## config.mk

```make
export PLATFORM = ihp-sg13g2
export DESIGN_NAME = rotary_dial_tracker
export DESIGN_NICKNAME = d
export VERILOG_FILES = /design/src/rtl/rotary_dial_tracker.sv
export SDC_FILE = /design/constraint.sdc
export NUM_CORES = 1
export LEC_CHECK = 0
export ABC_AREA = 1
export ABC_CLOCK_PERIOD_IN_PS = 900
export BUFFER_PORTS_ARGS = -buffer_cell sg13g2_buf_2
export CORE_UTILIZATION = 57
export DETAILED_ROUTE_END_ITERATION = 8
export GPL_ROUTABILITY_DRIVEN = 0
export GPL_TIMING_DRIVEN = 0
export PLACE_DENSITY = 0.78
export SLEW_MARGIN = 40
export SYNTH_ARGS = -nofsm -noshare
export SYNTH_HDL_FRONTEND = slang
export SYNTH_SLANG_ARGS = --single-unit
```

## constraint.sdc

```tcl
create_clock -name Clk -period 0.9 [get_ports Clk]
set_input_delay 0.045 -clock Clk [delete_from_list [all_inputs] [get_ports Clk]]
set_output_delay 0.045 -clock Clk [all_outputs]
set_load 0.02 [all_outputs]
```

## src/rtl/rotary_dial_tracker.sv

```systemverilog
// Quadrature dial front end: synchronizes and debounces RotA/RotB/CenterBtn,
// decodes detents into direction and a wrapping position, and pulses Center on press.
module rotary_dial_tracker #(
    parameter int unsigned DEBOUNCE_CYCLES = 4,
    parameter int unsigned COUNT_MAX       = 19
) (
    input  logic       Clk,
    input  logic       Rst,
    input  logic       RotA,
    input  logic       RotB,
    input  logic       CenterBtn,
    output logic [4:0] Count,
    output logic       Right,
    output logic       Left,
    output logic       Step,
    output logic       Center
);

    localparam int unsigned NUM_IN = 3;
    localparam int unsigned CNT_W  = $clog2(DEBOUNCE_CYCLES + 1);
    localparam int unsigned IDX_A  = 0;
    localparam int unsigned IDX_B  = 1;
    localparam int unsigned IDX_C  = 2;

    localparam logic [CNT_W-1:0] DB_LAST   = CNT_W'(DEBOUNCE_CYCLES - 1);
    localparam logic [4:0]       COUNT_TOP = 5'(COUNT_MAX);

    logic [NUM_IN-1:0] raw;
    logic [NUM_IN-1:0] meta;
    logic [NUM_IN-1:0] sync;
    logic [NUM_IN-1:0] filt;
    logic [NUM_IN-1:0] filt_q;
    logic [CNT_W-1:0]  db_cnt [NUM_IN];

    logic a_rise_c;
    logic btn_rise_c;

    assign raw = {CenterBtn, RotB, RotA};

    // Two-flop synchronizers for all raw contacts.
    always_ff @(posedge Clk) begin
        if (Rst) begin
            meta <= '0;
            sync <= '0;
        end else begin
            meta <= raw;
            sync <= meta;
        end
    end

    // Debounce: the filtered value follows a sample only after DEBOUNCE_CYCLES
    // consecutive disagreeing samples; any agreeing sample restarts the count.
    always_ff @(posedge Clk) begin
        if (Rst) begin
            filt <= '0;
            for (int i = 0; i < NUM_IN; i++) begin
                db_cnt[i] <= '0;
            end
        end else begin
            for (int i = 0; i < NUM_IN; i++) begin
                if (sync[i] != filt[i]) begin
                    if (db_cnt[i] == DB_LAST) begin
                        filt[i]   <= sync[i];
                        db_cnt[i] <= '0;
                    end else begin
                        db_cnt[i] <= db_cnt[i] + CNT_W'(1);
                    end
                end else begin
                    db_cnt[i] <= '0;
                end
            end
        end
    end

    assign a_rise_c   = filt[IDX_A] & ~filt_q[IDX_A];
    assign btn_rise_c = filt[IDX_C] & ~filt_q[IDX_C];

    // A detent is a rising edge of filtered A; filtered B picks the direction.
    always_ff @(posedge Clk) begin
        if (Rst) begin
            filt_q <= '0;
            Count  <= '0;
            Right  <= 1'b0;
            Left   <= 1'b0;
            Step   <= 1'b0;
            Center <= 1'b0;
        end else begin
            filt_q <= filt;
            Step   <= a_rise_c;
            Center <= btn_rise_c;
            if (a_rise_c) begin
                if (!filt[IDX_B]) begin
                    Count <= (Count >= COUNT_TOP) ? 5'd0 : Count + 5'd1;
                    Right <= 1'b1;
                    Left  <= 1'b0;
                end else begin
                    Count <= (Count == 5'd0 || Count > COUNT_TOP) ? COUNT_TOP : Count - 5'd1;
                    Right <= 1'b0;
                    Left  <= 1'b1;
                end
            end
        end
    end

endmodule

```

==> out/summary.txt, run 1 <==
status: finished, final reports clean
Leak Pwr: 77.4 nW
Total Wirelength: 3350 um
hold crit path type: input port to flop
vias post-DR: 1034
Tmin final: 829 ps
distinct cell type count after synthesis: 20
part of the power in registers: 76.6%
Final HPWL DP: 2440 um
Psw: 0.313 mW
Fill cells: 163
Worst Setup Path Type: flop to flop
clock share of power: 21.1%
pins over their fanout limit: 0
area grow syn2layout: 22.1%
final period utilization: 92.1%
FF+latch count, synth: 29
first-pass GRT wire length: 5640 um
die extent in x: 99.8 um
vias in the first global route: 1025
root buffer cell: buf_2
Worst Setup SP: Count[0]
port bufs: 12
tap cells: 0
DR vias/cell: 5.04
Hold Vio Cnt, Final: 0
Ports: 14
Hold Startpoint: Rst
crit path cell chain: nor2_2, buf_1, xnor2_1, nand3_1, a21oi_1
Starting Density: 61.6%
WL/cell: 16.3 um
most common cell after layout, fill and taps aside: tiehi
achievable frequency: 1210 MHz
Crit-path slowest cell: dfrbpq_2
clk slew on worst S/H paths: 50 ps
GRT overflow: 0
VDD IR max: 9.63 mV
Cells after Synth: 144
chip height: 99.8 um
MaxCap Viol Count: 0
synth warn: 1
Synth top area share: 59.3%
area leader, netlist: dfrbpq_1
Slew Limit Fails: 0
core footprint: 3890 um2
clock skew: 7.02 ps
initial antenna violation count: 0
CP peak stage delay: 220 ps
Power Density: 784 nW/um2
slew at the pin closest to its max-slew limit: 154 ps
max_slew headroom: 93.9%
Reg-to-Reg Start: Count[0]
full die area: 9970 um2
Int Power: 1.98 mW
Synth area leaders: dfrbpq_1, nand2_1, nor2_1
Total Routing Usage GR: 5.31%
largest net degree at the start of global routing: 9
final antenna-violating net count: 0
CP Buf/Inv Count: 1
clock tree from TritonCTS: built
pre-CTS setup slack: -12.9 ps
Setup Viol. Count Final: 0
antenna cell count: 0
CTS Buf Count: 9
synthesized area per cell: 16.6 um2
combinational power share: 2.3%
sequential area share after synthesis: 59.3%
CP max FO: 6
drt first-iter violations: 80
proportion of layout cells with a drive suffix above 1: 21.5%
startpoint type of the worst setup path: flop
Final Worst Setup Slack: 71.4 ps
Clock Sinks: 29
Worst EP arrival: 930 ps
Nets: 209
DRC viols: 0
worst skew pair latency: 220 ps
sw frac: 13.7%
worst endpoint required time: 1000 ps
std cell rows: 16
Final Core Density: 75.2%
crit end category: flop
H-Tree Level Count: 3
Synth Cell Area: 2400 um2
CTS max path bufs: 2
Min Hold Slack: 22.1 ps
Initial DRT Pass Iterations: 4
most frequent cells in the layout: tiehi, dfrbpq_1, buf_2, nand2_1, inv_1
CP top delay family: flip-flops
## worst register-to-register path, stage delays in order (launching register included)
cell	delay, ps
dfrbpq_2	220
nor2_2	120
buf_1	110
xnor2_1	90
nand3_1	100
a21oi_1	80
## layer usage
layer	GRT usage (%)	routed length, um	share of wire, %	vias up
Metal1	-	-	-	569
Metal2	13.9	1930	58	437
Metal3	7.95	1290	39	26
Metal4	0.150	127	3.8	2
Metal5	0	2	0.060	-
## power groups by stage
stage | clock, mW | combinational (mW) | sequential [mW]
finish | 0.483 | 0.0529 | 1.76
global route | 0.553 | 0.0612 | 1.76
CTS | 0.498 | 0.0511 | 1.76
detailed placement | 0 | 0.0432 | 1.78
global placement | 0 | 0.0418 | 1.78
floorplan | 0 | 0.0333 | 1.78
## Yosys cell counts
library cell and n:
buf_2 1, dfrbpq_1 29, inv_2 2, a21oi_1 10, buf_1 1, nor2_1 15, nor2_2 6, inv_1 14
inv_4 2, nor2b_1 10, nor3_2 1, tiehi 1, nand2b_1 1, nand2_1 21, nand2_2 2, nand3_1 4
a21o_1 1, nor3_1 11, xnor2_1 5, o21ai_1 7
## registers in the layout, summed over array words and instances (netlist names)
signal	count
filt	3
Step	1
Right	1
Left	1
db_cnt	9
sync	3
filt_q	2
Count	5
Center	1
meta	3
## cell type report
class / instances / area [um2] / area share [%]
multi-input cells: 94 / 856 / 29.3
clock buffers: 9 / 81.6 / 2.79
tie cells: 29 / 210 / 7.19
clock inverters: 3 / 16.3 / 0.558
flip-flops and latches: 29 / 1430 / 48.9
plain buffers: 2 / 16.3 / 0.558
repair buffers: 21 / 201 / 6.88
inverters: 18 / 114 / 3.91
## path summary, 6_finish.rpt
check	end	slack (ps)	cells past startpoint
max	Count[2]	70	5
min	Step	20	2
max reg2reg	Count[2]	70	5
min reg2reg	Center	250	1
## through the flow
step | instance area (um2) | setup TNS (ps) | cells | total power [mW]
final | 2930 | 0 | 205 | 2.29
after global routing | 2930 | -0.799 | 205 | 2.37
after CTS | 2880 | 0 | 202 | 2.31
after detailed placement | 2720 | -25.3 | 185 | 1.83
after global placement | 2710 | 0 | 184 | 1.82
after floorplan | 2600 | 0 | 172 | 1.81
## cell families (layout without fill, tap and decap cells)
group	Yosys count	count (layout)	share of synthesized area (%)
buffers and inverters	20	53	5.37
other	1	29	0.303
AOI/OAI and AO/OA	18	18	6.96
and+or+nand+nor	71	71	25.1
DFF	29	29	59.3
xor gates and xnor gates	5	5	3.03
## what timing repair did
item                       CTS  global route
gates resized for setup      1             8
setup buffers                2             3
cloned                       0             0
setup endpoints to repair    3             4
pin swaps                    1             4
hold buffers                 3             0
hold endpoints to repair     3             0
No activity file was read; power rests on OpenSTA's default activity.
==> run 2: changes to the inputs <==
--- a/config.mk
+++ b/config.mk
@@ -5,7 +5,6 @@
 export SDC_FILE = /design/constraint.sdc
 export NUM_CORES = 1
 export LEC_CHECK = 0
-export ABC_AREA = 1
 export ABC_CLOCK_PERIOD_IN_PS = 900
 export BUFFER_PORTS_ARGS = -buffer_cell sg13g2_buf_2
 export CORE_UTILIZATION = 57
==> run 2 against run 1 <==
  * Clock power up 17%
  * Area after synthesis rose by 7.5%
  * The flow now finishes with violations (negative setup slack)
  * Critical path depth up 1
  * Critical path type unchanged
  * Critical endpoint unchanged
  * Sequential share of layout area decreased by 6.6 points
  * Highest routed layer unchanged
  * Wire length increased by 33%
  * Non-clock buffer count rose by 21
==> out/summary.txt, run 2 <==
Initial DRT Pass Iterations: 4 (unchanged)
Setup Total Neg Slack: -357 ps (-357 ps)
synthesized area per cell: 18.3 um2 (+9.8%)
sw frac: 15.4% (+1.8 points)
Nets: 220 (+5.3%)
FF+latch count, synth: 29 (unchanged)
clk slew on worst S/H paths: 50 ps (about the same)
most common cell after layout, fill and taps aside: tiehi
Final HPWL DP: 3090 um (+27%)
Crit-path slowest cell: or4_1
CP peak stage delay: 230 ps (about the same)
Starting Density: 60.1% (-1.5 points)
Final Worst Setup Slack: -106 ps (-178 ps)
Synth top area share: 55.1% (-4.1 points)
root buffer cell: buf_2
DR vias/cell: 5.40 (+7.0%)
Hold Vio Cnt, Final: 0 (unchanged)
WL/cell: 20.2 um (+24%)
VDD IR max: 12.2 mV (+27%)
combinational power share: 4.9% (+2.6 points)
WL Metal3: 1580 um (+23%)
drt first-iter violations: 117 (+46%)
area leader, netlist: dfrbpq_1
std cell rows: 17 (+1)
Synth Cell Area: 2580 um2 (+7.5%)
Metal2 wire length: 2540 um (+32%)
proportion of layout cells with a drive suffix above 1: 25.5% (+4.0 points)
H-Tree Level Count: 3 (unchanged)
final period utilization: 112% (+20 points)
pre-CTS setup slack: -213 ps (-201 ps)
antenna cell count: 0 (unchanged)
clock tree from TritonCTS: built
Ports: 14 (unchanged)
Reg-to-Reg Start: Count[2]
final antenna-violating net count: 0 (unchanged)
area grow syn2layout: 31.5%
largest net degree at the start of global routing: 9 (unchanged)
Setup Viol. Count Final: 5 (+5)
CP max FO: 3 (-3)
most common cell in the netlist: dfrbpq_1
slew at the pin closest to its max-slew limit: 193 ps (+39.3 ps)
Largest register FFs: 9 (unchanged)
pins over their fanout limit: 0 (unchanged)
chip height: 102 um (+2.4%)
CP top delay family: simple AND/OR/NAND/NOR gates
distinct cell type count after synthesis: 27 (+35%)
RSZ-0062 raised after global routing: yes
Leak Pwr: 81.7 nW (+5.6%)
final instance area: 3390 um2 (+16%)
total power: 2.45 mW (+6.8%)
hold path cells: 3 (+1)
hold crit path type: input port to flop
GRT overflow: 0 (unchanged)
Cells after Synth: 141 (-2.1%)
Synth Flop Type: dfrbpq_1
Psw: 0.378 mW (+20%)
CTS max path bufs: 2 (unchanged)
startpoint type of the worst setup path: flop
Worst R2R End: Count[2]
port bufs: 13 (+1)
worst skew pair latency: 240 ps (+20 ps)
failing checks: negative setup slack
Synth area leaders: dfrbpq_1, buf_8, nor3_1
max_slew headroom: 92.3% (-1.6 points)
hold endpoint: db_cnt[2][2]
Reg with most FFs: db_cnt
Slew Limit Fails: 0 (unchanged)
vias in the first global route: 1204 (+17%)
tap cells: 0 (unchanged)
Clock Sinks: 29 (unchanged)
most frequent cells in the layout: tiehi, buf_2, dfrbpq_1, nand2_1, buf_1
CTS Buf Count: 9 (unchanged)
core footprint: 4290 um2 (+10%)
Worst EP arrival: 1100 ps (+170 ps)
achievable frequency: 994 MHz (-18%)
crit end category: flop
synth warn: 1 (unchanged)
R2R depth: 6 (+1)
FF-to-FF setup slack: -110 ps (-180 ps)
Worst Setup Path Type: flop to flop
vias post-DR: 1187 (+15%)
Int Power: 2.07 mW (+4.6%)
crit path cell chain: buf_8, buf_16, or4_1, nor3_2, a21oi_2, a221oi_1
routed wl Metal4: 316 um (+150%)
Total Routing Usage GR: 6.67% (+1.4 points)
part of the power in registers: 72.1% (-4.5 points)
Total Wirelength: 4440 um (+33%)
full die area: 10500 um2 (+4.8%)
DP Cell Count: 192 (+3.8%)
DRC viols: 0 (unchanged)
initial antenna violation count: 0 (unchanged)
largest registers: db_cnt: 9 flops, Count: 5 flops
area post-placement: 2980 um2 (+9.6%)
CP Buf/Inv Count: 2 (+1)
MaxCap Viol Count: 0 (unchanged)
Hold Startpoint: Rst
status: finished with violations
first-pass GRT wire length: 7370 um (+31%)
Fill cells: 170 (+4.3%)
sequential area share after synthesis: 55.1% (-4.1 points)
worst endpoint required time: 990 ps (about the same)
die extent in x: 102 um (+2.4%)
Power Density: 723 nW/um2 (-7.8%)
clock skew: 13.4 ps (+6.33 ps)
Synth top cells by count: dfrbpq_1, nand2_1, nor3_1
clock share of power: 23.1% (+2.0 points)
Tmin final: 1010 ps (+178 ps)
final non-filler cell total: 220 (+7.3%)
-- run 2: changes by cell type after synthesis, sizes merged, moves of 3 or more --
cell / before / now
and2: 0 / 3
buf: 2 / 9
o21ai: 7 / 11
nor2: 21 / 9
inv: 18 / 4
nand2: 23 / 16
-- run 2: metrics by stage --
step | utilization, % | hold WS [ps]
after floorplan | - | 135
final | 79.0 | 45.3
after global placement | 67.8 | 198
after global routing | 79.0 | 18.5
after CTS | 78.1 | 37.1
after detailed placement | 69.4 | 199
-- run 2: worst reg2reg max path: stages, from the launching register on --
cell      delay, ps
dfrbpq_2        200
buf_8            80
buf_16           70
or4_1           230
nor3_2          110
a21oi_2          50
a221oi_1        140
-- run 2: cell type report --
type / count / area [um2] / area share, %
flip-flops and latches: 29 / 1430 / 42.3
multi-input cells: 98 / 989 / 29.2
repair buffers: 36 / 452 / 13.3
tie cells: 29 / 210 / 6.21
plain buffers: 8 / 154 / 4.55
clock buffers: 13 / 111 / 3.27
inverters: 4 / 23.6 / 0.696
clock inverters: 3 / 16.3 / 0.482
-- run 2: power groups by stage --
stage	Clock [mW]	Sequential, mW	Combinational, mW
after floorplan	0	1.79	0.0662
after global placement	0	1.79	0.0865
after detailed placement	0	1.79	0.0964
after CTS	0.577	1.76	0.116
after global routing	0.641	1.76	0.131
final	0.565	1.77	0.119
-- run 2: worst max path at each step --
stage          slack (ps)        to     start  cells past startpoint
3_5_place_dp         -210  Count[2]  Count[0]                      6
2_1_floorplan          -1  Count[2]  Count[0]                      5
3_3_place_gp          -40  Count[1]   filt[0]                      4
6_report             -110  Count[2]  Count[2]                      6
4_1_cts              -110  Count[2]  Count[2]                      6
5_1_grt              -150  Count[2]  Count[2]                      6
-- run 2: kinds of logic (layout without fill, tap and decap cells) --
group / Yosys count / count (layout) / share of synthesized area [%]
buffers and inverters: 13 / 64 / 7.82
AO/OA/AOI/OAI: 25 / 25 / 9.15
AND/OR/NAND/NOR: 66 / 66 / 22.7
XOR/XNOR: 6 / 6 / 3.38
other: 1 / 29 / 0.282
multiplexers: 1 / 1 / 1.48
flip-flops: 29 / 29 / 55.1
-- run 2: what timing repair did --
action                                 4_1_cts  5_1_grt
gates resized for setup                     21       12
hold buffers                                 3        0
setup endpoints to repair                    5        6
pin swaps                                    9       11
setup buffers                               10        3
endpoints found under the hold margin        3        0
-- run 2: metal layers --
| metal | global-route usage [%] | part of all wire [%] |
|---|---|---|
| Metal3 | 7.91 | 36 |
| Metal4 | 0.703 | 7.1 |
| Metal5 | 0 | 0.023 |
| Metal2 | 19.9 | 57 |
==> run 3: changes to the inputs <==
--- a/config.mk
+++ b/config.mk
@@ -5,7 +5,7 @@
 export SDC_FILE = /design/constraint.sdc
 export NUM_CORES = 1
 export LEC_CHECK = 0
-export ABC_CLOCK_PERIOD_IN_PS = 900
+export ABC_CLOCK_PERIOD_IN_PS = 1090
 export BUFFER_PORTS_ARGS = -buffer_cell sg13g2_buf_2
 export CORE_UTILIZATION = 57
 export DETAILED_ROUTE_END_ITERATION = 8
==> constraint.sdc (replaced) <==
create_clock -name Clk -period 1.09 [get_ports Clk]
set_input_delay 0.0545 -clock Clk [delete_from_list [all_inputs] [get_ports Clk]]
set_output_delay 0.0545 -clock Clk [all_outputs]
set_load 0.02 [all_outputs]
==> run 3 against run 2 <==
  * Maximum frequency down 3.0%
  * The flow now finishes without violations
  * First-iteration DRC count down 9.4%
  * Clock-buffer cell count down 4
  * Cell count down 4.1%
  * Largest power group unchanged
  * Critical path depth unchanged
  * Global-route usage down 0.67 points
==> out/summary.txt, run 3 (same netlist as run 2, synthesis figures left out) <==
status: finished, final reports clean
port bufs: 13 (unchanged)
startpoint type of the worst setup path: flop
final antenna-violating net count: 0 (unchanged)
RSZ-0062 raised after global routing: no
largest net degree at the start of global routing: 9 (unchanged)
WL/cell: 19.2 um (-4.8%)
Psw: 0.294 mW (-22%)
Final HPWL DP: 3010 um (-2.5%)
initial antenna violation count: 0 (unchanged)
clock tree from TritonCTS: built
Power Density: 615 nW/um2 (-15%)
clock skew: 7.04 ps (-6.32 ps)
proportion of layout cells with a drive suffix above 1: 20.4% (-5.1 points)
tap cells: 0 (unchanged)
Nets: 215 (-2.3%)
clock share of power: 20.9% (-2.2 points)
Leak Pwr: 83.2 nW (+1.8%)
clk slew on worst S/H paths: 50 ps (about the same)
area grow syn2layout: 23.9%
crit end category: flop
final period utilization: 95.2% (-17 points)
Largest register FFs: 9 (unchanged)
Initial DRT Pass Iterations: 4 (unchanged)
slew at the pin closest to its max-slew limit: 209 ps (+16.1 ps)
std cell rows: 17 (unchanged)
total power: 1.96 mW (-20%)
Final Worst Setup Slack: 52.4 ps (+159 ps)
pins over their fanout limit: 0 (unchanged)
crit path cell chain: buf_8, buf_4, or4_1, nor3_2, a21oi_2, a221oi_1
vias in the first global route: 1078 (-10%)
first-pass GRT wire length: 6650 um (-9.8%)
Int Power: 1.67 mW (-19%)
die extent in x: 102 um (unchanged)
Fill cells: 213 (+25%)
most common cell after layout, fill and taps aside: tiehi
Tmin final: 1040 ps (+31.1 ps)
antenna cell count: 0 (unchanged)
Hold Vio Cnt, Final: 0 (unchanged)
GRT overflow: 0 (unchanged)
root buffer cell: buf_2
vias post-DR: 1118 (-5.8%)
Setup Total Neg Slack: 0 ps (+357 ps)
achievable frequency: 964 MHz (-3.0%)
VDD IR max: 4.04 mV (-67%)
full die area: 10500 um2 (unchanged)
H-Tree Level Count: 3 (unchanged)
Slew Limit Fails: 0 (unchanged)
hold crit path type: input port to flop
largest registers: db_cnt: 9 flops, Count: 5 flops
Ports: 14 (unchanged)
worst endpoint required time: 1180 ps (+190 ps)
CP peak stage delay: 240 ps (about the same)
Reg with most FFs: db_cnt
chip height: 102 um (unchanged)
register area: 1430 um2 (-0.25%)
max_slew headroom: 91.6% (-0.64 points)
Clock Sinks: 29 (unchanged)
MaxCap Viol Count: 0 (unchanged)
CP top delay family: simple AND/OR/NAND/NOR gates
area of the multi-input gates: 953 um2 (-3.7%)
drt first-iter violations: 106 (-9.4%)
CTS Buf Count: 9 (unchanged)
Setup Viol. Count Final: 0 (-5)
pre-CTS setup slack: -19.4 ps (+194 ps)
worst skew pair latency: 230 ps (about the same)
combinational power share: 4.9% (about the same)
Total Wirelength: 4050 um (-8.7%)
Worst Setup Path Type: flop to flop
DR vias/cell: 5.30 (-1.8%)
CTS max path bufs: 2 (unchanged)
Starting Density: 60.1% (unchanged)
core footprint: 4290 um2 (unchanged)
Total Routing Usage GR: 6.01% (-0.67 points)
part of the power in registers: 74.2% (+2.1 points)
DRC viols: 0 (unchanged)
CP Buf/Inv Count: 2 (unchanged)
CP max FO: 8 (+5)
sw frac: 15.0% (-0.46 points)
Worst EP arrival: 1130 ps (+30 ps)
most frequent cells in the layout: tiehi, dfrbpq_1, buf_2, nand2_1, nor3_1
Crit-path slowest cell: or4_1
run 3: cell count changes in the layout (fill, tap and decap cells not counted), sizes merged:
| cell | before | now |
|---|---|---|
| buf | 54 | 45 |
run 3: worst paths after layout:
| kind | start | endpoint | slack [ps] | cells past startpoint |
|---|---|---|---|---|
| setup / recovery | Count[0] | Count[2] | 50 | 6 |
| hold / removal | Rst | db_cnt[2][2] | 70 | 3 |
| setup reg to reg | Count[0] | Count[2] | 50 | 6 |
| hold reg to reg | filt_q[2] | Center | 230 | 1 |
run 3: cell type report:
cell class | instances | area share, %
Sequential cell | 29 | 44.7
Multi-Input combinational cell | 98 | 29.8
Timing Repair Buffer | 30 | 9.49
Tie cell | 29 | 6.59
Buffer | 9 | 5.57
Clock buffer | 9 | 2.56
Inverter | 4 | 0.739
Clock inverter | 3 | 0.511
run 3: metrics by stage:
stage	instance area (um2)	std cells	hold slack, ps	util, %
5_1_grt	3190	211	33.7	74.5
3_5_place_dp	2970	192	210	69.3
4_1_cts	3120	207	60.7	72.8
2_1_floorplan	2780	169	145	-
6_report	3190	211	73.3	74.5
3_3_place_gp	2900	182	207	67.6
run 3: repair_timing:
| action | CTS | global route |
|---|---|---|
| pin swaps | 1 | 5 |
| setup endpoints to repair | 3 | 5 |
| hold buffers | 3 | 0 |
| gates resized for setup | 2 | 12 |
| gates cloned | 0 | 0 |
| endpoints found under the hold margin | 3 | 0 |
| setup buffers | 0 | 4 |
run 3: power groups by stage:
stage | clock [mW] | sequential [mW] | combinational (mW)
2_1_floorplan | 0 | 1.48 | 0.0546
3_3_place_gp | 0 | 1.48 | 0.0714
3_5_place_dp | 0 | 1.48 | 0.0793
4_1_cts | 0.425 | 1.46 | 0.0870
5_1_grt | 0.476 | 1.46 | 0.107
6_report | 0.411 | 1.46 | 0.0956
run 3: layer usage:
metal   vias to the layer above  GRT usage (%)  routed length, um
Metal3                       32           7.40               1580
Metal2                      475           18.2               2290
Metal4                        2              0                165
Metal1                      609              -                  -
Metal5                        -              0                 10
run 3: worst reg2reg max path, stage delays in order, from the launching register on:
cell and delay [ps]:
dfrbpq_2 200, buf_8 70, buf_4 90, or4_1 240, nor3_2 140, a21oi_2 50
a221oi_1 110
